<file path="src/rtl/display_mux_bcd.sv">
// Multi-digit seven-segment driver: serial binary-to-BCD conversion feeding a time-multiplexed digit scanner.
// Latency: WIDTH cycles from load to display update; seg/an are registered, one cycle behind the scan index.
// Backpressure: none; load is accepted only while busy=0 and is dropped otherwise (no queuing).
//
// Ports:
//   i_clk, i_rst         rising-edge clock, asynchronous active-high reset
//   i_load, i_value      start a conversion of i_value (ignored while o_busy=1)
//   i_blank_zeros        live control: blank leading zeros (digit 0 always shown)
//   o_busy               conversion in progress
//   o_overflow           last converted value exceeded 10^DIGITS-1 (digits show "-")
//   o_seg[6:0]           segments a..g (o_seg[6]=a), polarity per ACTIVE_LOW
//   o_an[DIGITS-1:0]     digit enables, o_an[0]=least significant, polarity per ACTIVE_LOW
module display_mux_bcd #(
  parameter int DIGITS     = 4,
  parameter int WIDTH      = 14,
  parameter int SCAN_DIV   = 50000,
  parameter int ACTIVE_LOW = 1
) (
  input  logic              i_clk,
  input  logic              i_rst,
  input  logic              i_load,
  input  logic [WIDTH-1:0]  i_value,
  input  logic              i_blank_zeros,
  output logic              o_busy,
  output logic              o_overflow,
  output logic [6:0]        o_seg,
  output logic [DIGITS-1:0] o_an
);

  localparam int BW = DIGITS * 4;
  localparam int CW = $clog2(WIDTH + 1);
  localparam int SW = (SCAN_DIV > 1) ? $clog2(SCAN_DIV) : 1;
  localparam int IW = (DIGITS > 1) ? $clog2(DIGITS) : 1;

  function automatic logic [63:0] pow10(input int n);
    logic [63:0] p;
    p = 64'd1;
    for (int k = 0; k < n; k++) p = p * 64'd10;
    return p;
  endfunction

  localparam logic [63:0] MAX_DISP = pow10(DIGITS) - 64'd1;

  // XOR masks: all ones when outputs are active-low, so "off" is the mask itself.
  localparam logic [6:0]        SEG_OFF = {7{ACTIVE_LOW != 0}};
  localparam logic [DIGITS-1:0] AN_OFF  = {DIGITS{ACTIVE_LOW != 0}};

  // Active-high segment patterns {a,b,c,d,e,f,g}; non-decimal nibbles blank.
  function automatic logic [6:0] seg7(input logic [3:0] nib);
    case (nib)
      4'd0:    seg7 = 7'b1111110;
      4'd1:    seg7 = 7'b0110000;
      4'd2:    seg7 = 7'b1101101;
      4'd3:    seg7 = 7'b1111001;
      4'd4:    seg7 = 7'b0110011;
      4'd5:    seg7 = 7'b1011011;
      4'd6:    seg7 = 7'b1011111;
      4'd7:    seg7 = 7'b1110000;
      4'd8:    seg7 = 7'b1111111;
      4'd9:    seg7 = 7'b1111011;
      default: seg7 = 7'b0000000;
    endcase
  endfunction

  typedef enum logic {S_IDLE = 1'b0, S_CONV = 1'b1} state_t;

  state_t            r_state, w_state_nxt;
  logic [WIDTH-1:0]  r_shift;
  logic [BW-1:0]     r_bcd, w_bcd_adj, w_bcd_nxt;
  logic [CW-1:0]     r_cnt;
  logic              r_ovf_pend;
  logic [BW-1:0]     r_disp;
  logic              r_overflow;
  logic [SW-1:0]     r_scan_cnt;
  logic [IW-1:0]     r_idx;
  logic [6:0]        r_seg, w_seg_raw;
  logic [DIGITS-1:0] r_an, w_an_raw;
  logic              w_busy, w_capture, w_last, w_scan_tc, w_upper_zero;
  logic [3:0]        w_nib;

  // ---------------- conversion FSM ----------------
  always_ff @(posedge i_clk or posedge i_rst) begin
    if (i_rst) r_state <= S_IDLE;
    else       r_state <= w_state_nxt;
  end

  always_comb begin
    w_state_nxt = r_state;
    case (r_state)
      S_IDLE:  if (i_load) w_state_nxt = S_CONV;
      S_CONV:  if (r_cnt == CW'(WIDTH - 1)) w_state_nxt = S_IDLE;
      default: w_state_nxt = S_IDLE;
    endcase
  end

  always_comb begin
    w_busy    = (r_state == S_CONV);
    w_capture = (r_state == S_IDLE) && i_load;
    w_last    = (r_state == S_CONV) && (r_cnt == CW'(WIDTH - 1));
  end

  // Shift-and-add-3: correct every nibble >= 5 before the shift so it carries as decimal.
  always_comb begin
    w_bcd_adj = r_bcd;
    for (int d = 0; d < DIGITS; d++) begin
      if (r_bcd[d*4 +: 4] >= 4'd5) w_bcd_adj[d*4 +: 4] = r_bcd[d*4 +: 4] + 4'd3;
    end
    // The top BCD bit falls off; overflow is detected separately at capture.
    w_bcd_nxt = {w_bcd_adj[BW-2:0], r_shift[WIDTH-1]};
  end

  always_ff @(posedge i_clk or posedge i_rst) begin
    if (i_rst) begin
      r_shift    <= '0;
      r_bcd      <= '0;
      r_cnt      <= '0;
      r_ovf_pend <= 1'b0;
      r_disp     <= '0;
      r_overflow <= 1'b0;
    end else if (w_capture) begin
      r_shift    <= i_value;
      r_bcd      <= '0;
      r_cnt      <= '0;
      r_ovf_pend <= (64'(i_value) > MAX_DISP);
    end else if (w_busy) begin
      r_shift <= {r_shift[WIDTH-2:0], 1'b0};
      r_bcd   <= w_bcd_nxt;
      r_cnt   <= r_cnt + CW'(1);
      if (w_last) begin
        // Display and overflow flag move together so no mixed frame is ever shown.
        r_disp     <= w_bcd_nxt;
        r_overflow <= r_ovf_pend;
      end
    end
  end

  // ---------------- digit scanner ----------------
  assign w_scan_tc = (r_scan_cnt == SW'(SCAN_DIV - 1));

  always_ff @(posedge i_clk or posedge i_rst) begin
    if (i_rst) begin
      r_scan_cnt <= '0;
      r_idx      <= '0;
    end else if (w_scan_tc) begin
      r_scan_cnt <= '0;
      r_idx      <= (r_idx == IW'(DIGITS - 1)) ? '0 : r_idx + IW'(1);
    end else begin
      r_scan_cnt <= r_scan_cnt + SW'(1);
    end
  end

  // A digit is a leading zero when it and every more significant nibble are zero.
  always_comb begin
    w_nib        = r_disp[r_idx*4 +: 4];
    w_upper_zero = 1'b1;
    for (int d = 0; d < DIGITS; d++) begin
      if ((d >= int'(r_idx)) && (r_disp[d*4 +: 4] != 4'd0)) w_upper_zero = 1'b0;
    end
  end

  always_comb begin
    if (r_overflow)                                         w_seg_raw = 7'b0000001;
    else if (i_blank_zeros && (r_idx != '0) && w_upper_zero) w_seg_raw = 7'b0000000;
    else                                                     w_seg_raw = seg7(w_nib);
    w_an_raw = DIGITS'(1) << r_idx;
  end

  always_ff @(posedge i_clk or posedge i_rst) begin
    if (i_rst) begin
      r_seg <= SEG_OFF;
      r_an  <= AN_OFF;
    end else begin
      r_seg <= w_seg_raw ^ SEG_OFF;
      r_an  <= w_an_raw ^ AN_OFF;
    end
  end

  assign o_busy     = w_busy;
  assign o_overflow = r_overflow;
  assign o_seg      = r_seg;
  assign o_an       = r_an;

endmodule

</file>
<file path="config.mk">
export PLATFORM = asap7
export DESIGN_NAME = display_mux_bcd
export DESIGN_NICKNAME = d
export VERILOG_FILES = /design/src/rtl/display_mux_bcd.sv
export SDC_FILE = /design/constraint.sdc
export NUM_CORES = 1
export LEC_CHECK = 0
export ABC_AREA = 1
export BUFFER_PORTS_ARGS = -buffer_cell BUFx2_ASAP7_75t_R
export CAP_MARGIN = 20
export CORE_MARGIN = 1
export CORE_UTILIZATION = 66
export CORNER = TC
export CTS_CLUSTER_DIAMETER = 15
export DETAILED_ROUTE_END_ITERATION = 10
export PLACE_DENSITY_LB_ADDON = 0.3
export SETUP_SLACK_MARGIN = 10.0
export SLEW_MARGIN = 20
export SYNTH_ARGS = -nofsm -noshare
export SYNTH_HDL_FRONTEND = slang
export SYNTH_SLANG_ARGS = --single-unit
</file>
<file path="constraint.sdc">
# times in ps, capacitances in fF
create_clock -name i_clk -period 785 [get_ports i_clk]
set_input_delay 235.5 -clock i_clk [delete_from_list [all_inputs] [get_ports i_clk]]
set_output_delay 235.5 -clock i_clk [all_outputs]
set_load 2 [all_outputs]
</file>
Yosys cells after proc, flatten, opt, wreduce, memory -nomap -nowiden --
Memory sizes are Yosys's and may differ from the RTL's. Cells that the tools add are included.
Operators by class: add/subtract/negate cells 7, multiply operators 0, div/mod/pow operators 0, $lt $le $gt $ge 8, eq/ne operators 3, shift operators 2, mux-type cells 21, bitwise operators 4, reduce and logical (&&, ||, !) cells 14
Operators with widths (count):
- $mux 16 | 3
- $mux 14 | 2
- $mux 4 | 5
- $add 16x1->16 const B | 1
- $eq 16x16->1 const B | 1
- $ge 4x3->1 const B | 4
- $reduce_bool 4->1 | 4
- $shiftx 16x5->4 | 1
- $gt 14x14->1 const B | 1
- $mux 7 | 2
- $add 4x2->4 const B | 3
- $logic_and 1x1->1 | 7
- $not 7->7 | 1
- $mux 1 | 6
- $add 4x1->4 const B | 1
- $eq 4x4->1 const B | 1
- $ge 1x2->1 const A | 2
- $not 4->4 | 1
- $reduce_bool 2->1 | 2
- $shl 1x2->4 const A | 1
- $add 3x2->3 const B | 1
- $mux 3 | 1
- $reduce_and 3->1 | 1
- $add 2x1->2 const B | 1
- 5 further kinds | 6
Word-level totals: register bits after elaboration 82, bits in latches 0, bits in writable memories 0, memory bits (read-only) 112, input bits 18, output and inout port bits 13, word-level logic and storage cells 71, memories kept 1
Memories:
- (no name shown) | words 16, width 7, rd ports 1, clocked after memory_dff 0, write ports 0, line 50 | case (nib)

Depth between registers and ports, before layout --
Gate-level depths: netlist of the first run.
word-level depth 10, gate-level depth with buffers 9, gate-level depth less buffers 8

Worst setup path after synthesis of the first run --
Ideal clock, no wire load.
path kind register -> output, start register r_state, in the netlist o_busy, end output port o_busy, arrival time 130.5 ps, required time 549.5 ps, slack 419.0 ps, cell stages (with the launch flop) 3, path buffers 1, cell sequence DFFASRHQNx1 INVx1 BUFx2
RTL lines:
- from (decl) | line 67 | state_t r_state, w_state_nxt;
- from (signal assigned) | line 84 | else r_state <= w_state_nxt;
- to (decl) | line 24 | output logic o_busy,
No word-level cell between the ends.

Final worst setup path of the first run --
start register r_state, in the netlist o_busy, end output port o_busy
No word-level cell between the ends.

==> impl_metrics.toml, run 1 <==
[die]
ioPinCount = 31
initial_core_util = 0.682
die_y_um = 12.0
die_w_um = 12.0
coreArea_um2 = 96.1
die-area_um2 = 143
rows = 36

[placement]
port_buffers = 30
hpwl_um = 779
routabilityCongestion = 0.530
place_ws_ps = 294

[timing]
finalSetupViolCount = 0
grt_setup_unrepaired = "no"
slew_viol_final = 0
worstMarginPinSlew_ps = 225
finalSetupTns_ps = 0
period_share = 0.736
relSlewSlack = 0.298
fin_worst_skew_ps = 7.50
timing.final.ws_setup_ps = 207
finalHoldViolCount = 0
max_freq_mhz = 1730
layout_min_cycle_time_ps = 578

[clock_tree]
clk_path_buf_depth = 2
htree_levels = 3
clkTransAtPathRegs_ps = 44
cts_tree = "done"
cts_buffers = 9
clock_latency_ps = 68
post_cts_resized = 0
ctsHoldBuffers = 0
clock-sinks = 82
cts_setup_buffers = 0
root_buffer = "BUFx2"

[synthesis]
post-synth-top-area-fraction = 0.475
synth_area_leader_cell = "DFFASRHQNx1"
synth_most_common_cell = "DFFASRHQNx1"
synth_common_cells = "82 x DFFASRHQNx1, 78 x INVx1, 65 x NOR2x1, 46 x AO21x1, 39 x NAND2x1"
ys_async_sr_fraction = 1.00
ys_seq_area_frac = 0.475
yosys_register_bits = 82
syn_inst = 462
ys.warnings.count = 1
synth_compound_area_frac = 0.192
synthXorXnorAreaFrac = 0.0392
synth-adder-area-share = 0
synth_flop_cell = "DFFASRHQNx1"
ys_types = 33
netlist_area_um2 = 65.5
syn_area_per_cell_um2 = 0.142
ys_top_cells_by_area = "DFFASRHQNx1 47%, NOR2x1 8.7%, AO21x1 6.1%"
synth_comb_area_leader = "simple AND/OR/NAND/NOR gates"
synth-simple-area-share = 0.217

[power_and_ir_drop]
power.density_mw_per_mm2 = 6850
ir_worst_vdd_v = 0.00237
power.leakage_nw = 45.9

[grt]
grt_max_degree = 48
grt_pass1_wl_um = 1770
overflow = 0
first_global_vias = 3981
grt_usage = 0.0959

[critical_path]
cpPeakStageDelay_ps = 120
cp-start-kind = "flip-flop"
crit_path_end_kind = "output port"
crit_required_ps = 550
critPathBufInv = 2
crit_family = "buffers and inverters"
path_class = "flip-flop to output port"
cp_slowest_cell = "DFFASRHQNx1"
path_cells = "INVx1 > BUFx2"
worstPathArrival_ps = 343
crit_fanout = 23

[routing]
drt_iter0_drc = 158
ant_nets = 0
viasPerCell = 6.44
wl_per_cell_um = 1.57
drc = 0
wl_um = 1020
vias = 4189
first_pass_iters = 4

[final_layout]
n_antenna_cell = 0
finalNetCount = 591
area_growth_pct = 12.4
fillCellCount = 484
post-route-util = 0.767
drive_above_1_share = 0.168
register_area_um2 = 31.1
multi_input_area_um2 = 29.4

[run]
timing.max_cap.violations = 0

[hold_path]
hold_path_class = "flip-flop to flip-flop"

[outcome]
run_status = "finished clean"
==> cell usage in the layout (no fill, tap or decap), drive strengths merged, types with 8 or more instances in the layout <==
| cell type | n |
|---|---|
| INV | 86 |
| DFFASRHQN | 82 |
| TIEHI | 82 |
| NOR2 | 68 |
| AO21 | 46 |
| BUF | 43 |
| NAND2 | 41 |
| AOI21 | 18 |
| AND2 | 18 |
| OAI21 | 17 |
| AO22 | 16 |
| XOR2 | 15 |
| AND3 | 8 |
==> layer usage <==
| layer | vias up | GRT usage | wire length [µm] |
|---|---|---|---|
| M3 | 250 | 0.206 | 550 |
| M2 | 2296 | 0.212 | 339 |
| M4 | 25 | 0.0253 | 109 |
| M6 | 0 | 0 | 0 |
| M5 | 0 | 0.0265 | 23 |
| M1 | 1618 | - | - |
| M7 | - | 0 | 0 |
==> final timing paths <==
path | endpoint | cells after the start | from | slack [ps]
max | o_busy | 2 | o_busy$_DFF_PP0_ | 207
min | r_scan_cnt[0]$_DFF_PP0_ | 0 | r_scan_cnt[0]$_DFF_PP0_ | 52
max reg2reg | r_shift[8]$_DFFE_PP0P_ | 5 | o_busy$_DFF_PP0_ | 312
min reg2reg | r_scan_cnt[0]$_DFF_PP0_ | 0 | r_scan_cnt[0]$_DFF_PP0_ | 52
max in group asynchronous | r_scan_cnt[13]$_DFF_PP0_ | 3 | i_rst | 448
min in group asynchronous | r_scan_cnt[6]$_DFF_PP0_ | 2 | i_rst | 204
==> flip-flops by register name, summed over array words and instances, names as in the netlist <==
signal,flops
r_ovf_pend,1
o_busy,1
r_bcd,16
o_overflow,1
o_seg,7
r_shift,14
o_an,4
r_idx,2
r_disp,16
r_scan_cnt,16
r_cnt,4
==> kinds of logic after synthesis <==
family                 Yosys count
AND/OR/NAND/NOR                154
buffers and inverters           94
other                            1
flip-flops                      82
XOR/XNOR                        16
AO/OA/AOI/OAI                  115
==> power breakdown <==
part           total (mW)  internal, mW  switching [mW]
sequential          0.199         0.164          0.0348
clock              0.0692        0.0243          0.0448
combinational       0.236         0.111           0.125
total               0.505         0.300           0.204
==> stage by stage <==
step / area (µm²) / instances / power, mW / hold slack, ps
after floorplan: 69.0 / 543 / 0.409 / 50.9
after global placement: 72.2 / 634 / 0.432 / 52.2
after detailed placement: 72.2 / 634 / 0.439 / 52.5
after CTS: 73.6 / 650 / 0.505 / 51.8
after global routing: 73.6 / 650 / 0.525 / 54.2
final: 73.6 / 650 / 0.505 / 52.2
==> cell type report <==
cell class / instances / share of cell area
Tap cell: 72 / 0.0285
Sequential cell: 82 / 0.422
Tie cell: 82 / 0.0487
Clock inverter: 5 / 0.00594
Clock buffer: 11 / 0.0141
Inverter: 81 / 0.0495
Multi-Input combinational cell: 285 / 0.399
Timing Repair Buffer: 32 / 0.0321
(Power assumes the default switching activity.)
==> run 2, diff against run 1 <==
--- a/config.mk
+++ b/config.mk
@@ -9,7 +9,7 @@
 export BUFFER_PORTS_ARGS = -buffer_cell BUFx2_ASAP7_75t_R
 export CAP_MARGIN = 20
 export CORE_MARGIN = 1
-export CORE_UTILIZATION = 66
+export CORE_UTILIZATION = 55
 export CORNER = TC
 export CTS_CLUSTER_DIAMETER = 15
 export DETAILED_ROUTE_END_ITERATION = 10
==> constraint.sdc (replaced) <==
# times in ps, capacitances in fF
create_clock -name i_clk -period 480 [get_ports i_clk]
set_input_delay 144 -clock i_clk [delete_from_list [all_inputs] [get_ports i_clk]]
set_output_delay 144 -clock i_clk [all_outputs]
set_load 2 [all_outputs]
==> run 2 against run 1 <==
Compared with the run above:
- register-to-register slack worse by 170 ps
- flip-flop and latch count stayed put
- non-clock buffer count is 5 higher
- sequential share of layout area is 0.57 points lower
- die area is 17% higher
- critical path depth stayed put
- sequential power is 62% higher
- clock power is 91% higher
- total power is 68% higher
- combinational power is 66% higher
- utilization is 13 points lower
- clock skew is 2.5 ps lower
==> impl_metrics.toml, run 2 (same netlist as run 1, synthesis figures left out) <==
[clock_tree]
clk_path_buf_depth = 2
cts_tree = "done"
clock-sinks = 82
post_cts_resized = 0
root_buffer = "BUFx4"
cts_buffers = 9
clock_latency_ps = 64
htree_levels = 3
ctsHoldBuffers = 0
clkTransAtPathRegs_ps = 24
cts_setup_buffers = 0

[critical_path]
cp_slowest_cell = "INVx1"
crit_family = "buffers and inverters"
crit_path_end_kind = "output port"
path_class = "flip-flop to output port"
crit_required_ps = 336
cpPeakStageDelay_ps = 71
worstPathArrival_ps = 243
cp-start-kind = "flip-flop"
reg2reg_slack_ps = 138
path_cells = "INVx1 > BUFx2"
crit_fanout = 23
critPathBufInv = 2

[timing]
layout_min_cycle_time_ps = 387
period_share = 0.806
timing.final.ws_setup_ps = 93.3
slew_viol_final = 0
finalHoldViolCount = 0
finalSetupViolCount = 0
grt_setup_unrepaired = "no"
finalSetupTns_ps = 0
relSlewSlack = 0.455
worstMarginPinSlew_ps = 174
fin_worst_skew_ps = 4.97
max_freq_mhz = 2590

[routing]
route.m4.wl_um = 76
drt-m2-wl_um = 378
first_pass_iters = 4
vias = 4121
wl_per_cell_um = 1.52
m3_wirelength_um = 533
drt_iter0_drc = 87
drc = 0
ant_nets = 0
wl_um = 1010
viasPerCell = 6.22

[hold_path]
hold_path_class = "flip-flop to flip-flop"

[power_and_ir_drop]
power.leakage_nw = 47.2
ir_worst_vdd_v = 0.00450
power.density_mw_per_mm2 = 11300

[die]
ioPinCount = 31
die_w_um = 12.9
rows = 40
initial_core_util = 0.559
die_y_um = 12.9
die-area_um2 = 167
coreArea_um2 = 117

[final_layout]
fin_area_um2 = 74.6
finalNetCount = 596
area_growth_pct = 14.0
final_cell_mix = "82 x DFFASRHQNx1, 82 x TIEHIx1, 77 x INVx1, 65 x NOR2x1, 46 x AO21x1"
n_antenna_cell = 0
top_regs = "r_bcd x16, r_disp x16, r_scan_cnt x16"
drive_above_1_share = 0.175

[placement]
dpl-instance-area_um2 = 72.8
hpwl_um = 786
place_ws_ps = 140
port_buffers = 30
routabilityCongestion = 0.551

[grt]
grt_max_degree = 34
overflow = 0
first_global_vias = 3902
grt_usage = 0.0803
grt_pass1_wl_um = 1770

[run]
timing.max_cap.violations = 0

[outcome]
run_status = "finished clean"
==> run 2: cell types whose count changed in the layout (fill, tap and decap cells not counted), sizes merged <==
cell | previous run | this run
BUF | 43 | 50
INV | 86 | 84
==> run 2: routing by layer <==
| metal | share of wire | up-vias | track usage |
|---|---|---|---|
| M1 | - | 1628 | - |
| M2 | 0.38 | 2307 | 0.179 |
| M3 | 0.53 | 165 | 0.170 |
| M4 | 0.076 | 21 | 0.0221 |
| M5 | 0.017 | 0 | 0.0226 |
| M6 | 0 | 0 | 0 |
| M7 | 0 | - | 0 |
==> run 2: worst reg2reg max path, stage by stage (launching register included) <==
cell and delay (ps):
DFFASRHQNx1 63, BUFx3 37, NOR2x1 21, AND4x1 94, INVx1 62, AO21x1 36
NAND2x1 11
==> run 2: power breakdown <==
group,leakage (nW),internal (mW),switching (mW)
clock,2.25,0.0627,0.0695
combinational,31.5,0.184,0.207
sequential,13.5,0.270,0.0517
total,47.2,0.517,0.329
==> run 2: final cells by class <==
cell class / instances / area, µm²
fill: 632 / 42.6
sequential: 82 / 31.1
multi-input combinational: 285 / 29.4
inverter: 81 / 3.65
tie: 82 / 3.59
timing repair buffer: 37 / 2.80
tap: 80 / 2.33
clock buffer: 13 / 1.57
clock inverter: 3 / 0.233
==> run 2: worst paths after layout <==
path / start / endpoint / depth (start not counted)
max: o_busy$_DFF_PP0_ / o_busy / 2
min: r_scan_cnt[0]$_DFF_PP0_ / r_scan_cnt[0]$_DFF_PP0_ / 0
max reg2reg: o_busy$_DFF_PP0_ / r_disp[10]$_DFFE_PP0P_ / 6
min reg2reg: r_scan_cnt[0]$_DFF_PP0_ / r_scan_cnt[0]$_DFF_PP0_ / 0
max in group asynchronous: i_rst / o_an[3]$_DFF_PP1_ / 3
min in group asynchronous: i_rst / r_bcd[2]$_DFFE_PP0P_ / 2
==> run 2: stage by stage <==
step	total power, mW	std cells	hold slack, ps	util
after floorplan	0.668	543	50.9	-
after global placement	0.713	647	52.3	0.621
after detailed placement	0.720	647	53.2	0.621
after CTS	0.849	663	54.7	0.637
after global routing	0.880	663	55.9	0.637
final	0.846	663	54.4	0.637
==> run 3, diff against run 2 <==
--- a/config.mk
+++ b/config.mk
@@ -9,7 +9,7 @@
 export BUFFER_PORTS_ARGS = -buffer_cell BUFx2_ASAP7_75t_R
 export CAP_MARGIN = 20
 export CORE_MARGIN = 1
-export CORE_UTILIZATION = 55
+export CORE_UTILIZATION = 61
 export CORNER = TC
 export CTS_CLUSTER_DIAMETER = 15
 export DETAILED_ROUTE_END_ITERATION = 10
==> constraint.sdc (replaced) <==
# times in ps, capacitances in fF
create_clock -name i_clk -period 380 [get_ports i_clk]
set_input_delay 114 -clock i_clk [delete_from_list [all_inputs] [get_ports i_clk]]
set_output_delay 114 -clock i_clk [all_outputs]
set_load 2 [all_outputs]
==> run 3 against run 2 <==
Compared with the run above:
- setup slack got worse by 55 ps
- clock skew increased by 1.7 ps
- sequential share of layout area decreased by 0.19 points
- utilization increased by 7.2 points
- wire length increased by 4.7%
- sequential power increased by 26%
- via count increased by 2.0%
- register-to-register slack got worse by 82 ps
- flip-flop and latch count unchanged
- critical path type unchanged
- largest power group unchanged
==> impl_metrics.toml, run 3 (same netlist as run 1, synthesis figures left out) <==
[power_and_ir_drop]
ir_worst_vdd_v = 0.00873
p_total_mw = 1.07
power.leakage_nw = 48.2
power.density_mw_per_mm2 = 14200

[grt]
grt_max_degree = 27
first_global_vias = 3993
overflow = 0
grt_pass1_wl_um = 1790
grt_usage = 0.0908

[clock_tree]
cts_buffers = 9
clk_path_buf_depth = 2
htree_levels = 3
clkTransAtPathRegs_ps = 40
clock-sinks = 82
root_buffer = "BUFx2"
clock_latency_ps = 68
ctsHoldBuffers = 0
cts_tree = "done"

[placement]
hpwl_um = 797
dp.cells = 646
routabilityCongestion = 0.562
port_buffers = 30
place_ws_ps = 71.6

[timing]
timing.final.ws_setup_ps = 38.4
layout_min_cycle_time_ps = 342
relSlewSlack = 0.659
finalSetupViolCount = 0
finalSetupTns_ps = 0
finalHoldViolCount = 0
fin_worst_skew_ps = 6.67
grt_setup_unrepaired = "no"
period_share = 0.899
worstMarginPinSlew_ps = 109
max_freq_mhz = 2930
slew_viol_final = 0

[critical_path]
crit_fanout = 12
worstPathArrival_ps = 228
critPathBufInv = 2
path_cells = "INVx2 > BUFx2"
crit_required_ps = 266
crit_path_end_kind = "output port"
crit_family = "flip-flops"
cp_slowest_cell = "DFFASRHQNx1"
path_class = "flip-flop to output port"
cp-start-kind = "flip-flop"
cpPeakStageDelay_ps = 87

[final_layout]
layout.cells.non_filler = 665
fillCellCount = 546
top_regs = "r_bcd x16, r_disp x16, r_scan_cnt x16"
n_antenna_cell = 0
final_cell_mix = "82 x DFFASRHQNx1, 82 x TIEHIx1, 76 x INVx1, 65 x NOR2x1, 46 x AO21x1"
register_area_um2 = 31.1
finalNetCount = 602
area_growth_pct = 14.5
multi_input_area_um2 = 29.4
drive_above_1_share = 0.185

[routing]
m3_wirelength_um = 540
wl_um = 1050
vias = 4204
wl_per_cell_um = 1.58
drc = 0
viasPerCell = 6.32
route.m4.wl_um = 101
ant_nets = 0
drt-m2-wl_um = 378
drt_iter0_drc = 81
first_pass_iters = 2

[die]
initial_core_util = 0.619
coreArea_um2 = 106
rows = 38
die-area_um2 = 153
die_y_um = 12.4
die_w_um = 12.4
ioPinCount = 31

[hold_path]
hold_path_class = "flip-flop to flip-flop"

[outcome]
run_status = "finished clean"

[run]
timing.max_cap.violations = 0
## run 3: changes by cell type in the layout (fill, tap and decap cells not counted)
cell and change:
INVx3 -2, INVx2 +1, BUFx2 +9, BUFx3 +5, BUFx4 -9, BUFx6f +1
BUFx8 +1, INVx1 -1, INVx5 +1
## run 3: per-stage QoR
stage / hold WS [ps] / utilization / instance area, µm²
floorplan: 50.9 / - / 69.1
global placement: 52.1 / 0.690 / 73.0
detailed placement: 52.4 / 0.690 / 73.0
CTS: 51.5 / 0.706 / 74.7
global route: 51.3 / 0.709 / 75.0
finish: 52.0 / 0.709 / 75.0
## run 3: timing repair
action                                  4_1_cts  5_1_grt
resized for setup                             1        0
pin swaps                                     0        0
endpoints found under the setup margin        1        1
setup buffers                                 0        3
## run 3: report_power, final
part	leakage (nW)	switching (mW)	internal [mW]
logic	32.7	0.266	0.238
registers	13.5	0.0669	0.340
clock network	2.00	0.0870	0.0687
## run 3: final cells by class
| class | count | share of cell area |
|---|---|---|
| clock buffers | 14 | 0.0198 |
| clock inverters | 2 | 0.00253 |
| inverters | 81 | 0.0488 |
| multi-input cells | 285 | 0.392 |
| flip-flops and latches | 82 | 0.415 |
| well taps | 76 | 0.0296 |
| tie cells | 82 | 0.0478 |
| repair buffers | 43 | 0.0451 |
## run 3: worst paths after layout
check | endpoint | start | cells after the start | slack, ps
worst min-delay path | r_scan_cnt[0]$_DFF_PP0_ | r_scan_cnt[0]$_DFF_PP0_ | 0 | 52
worst min register to register | r_scan_cnt[0]$_DFF_PP0_ | r_scan_cnt[0]$_DFF_PP0_ | 0 | 52
min in group asynchronous | r_scan_cnt[5]$_DFF_PP0_ | i_rst | 2 | 57
worst max register to register | r_disp[6]$_DFFE_PP0P_ | o_busy$_DFF_PP0_ | 6 | 56
max in group asynchronous | o_an[3]$_DFF_PP1_ | i_rst | 3 | 219
worst max-delay path | o_busy | o_busy$_DFF_PP0_ | 2 | 38
## run 3: routing by layer
| layer | share of wire | global-route usage |
|---|---|---|
| M2 | 0.36 | 0.210 |
| M4 | 0.096 | 0.0250 |
| M6 | 0 | 0 |
| M5 | 0.030 | 0.0316 |
| M3 | 0.51 | 0.182 |
| M7 | 0 | 0 |
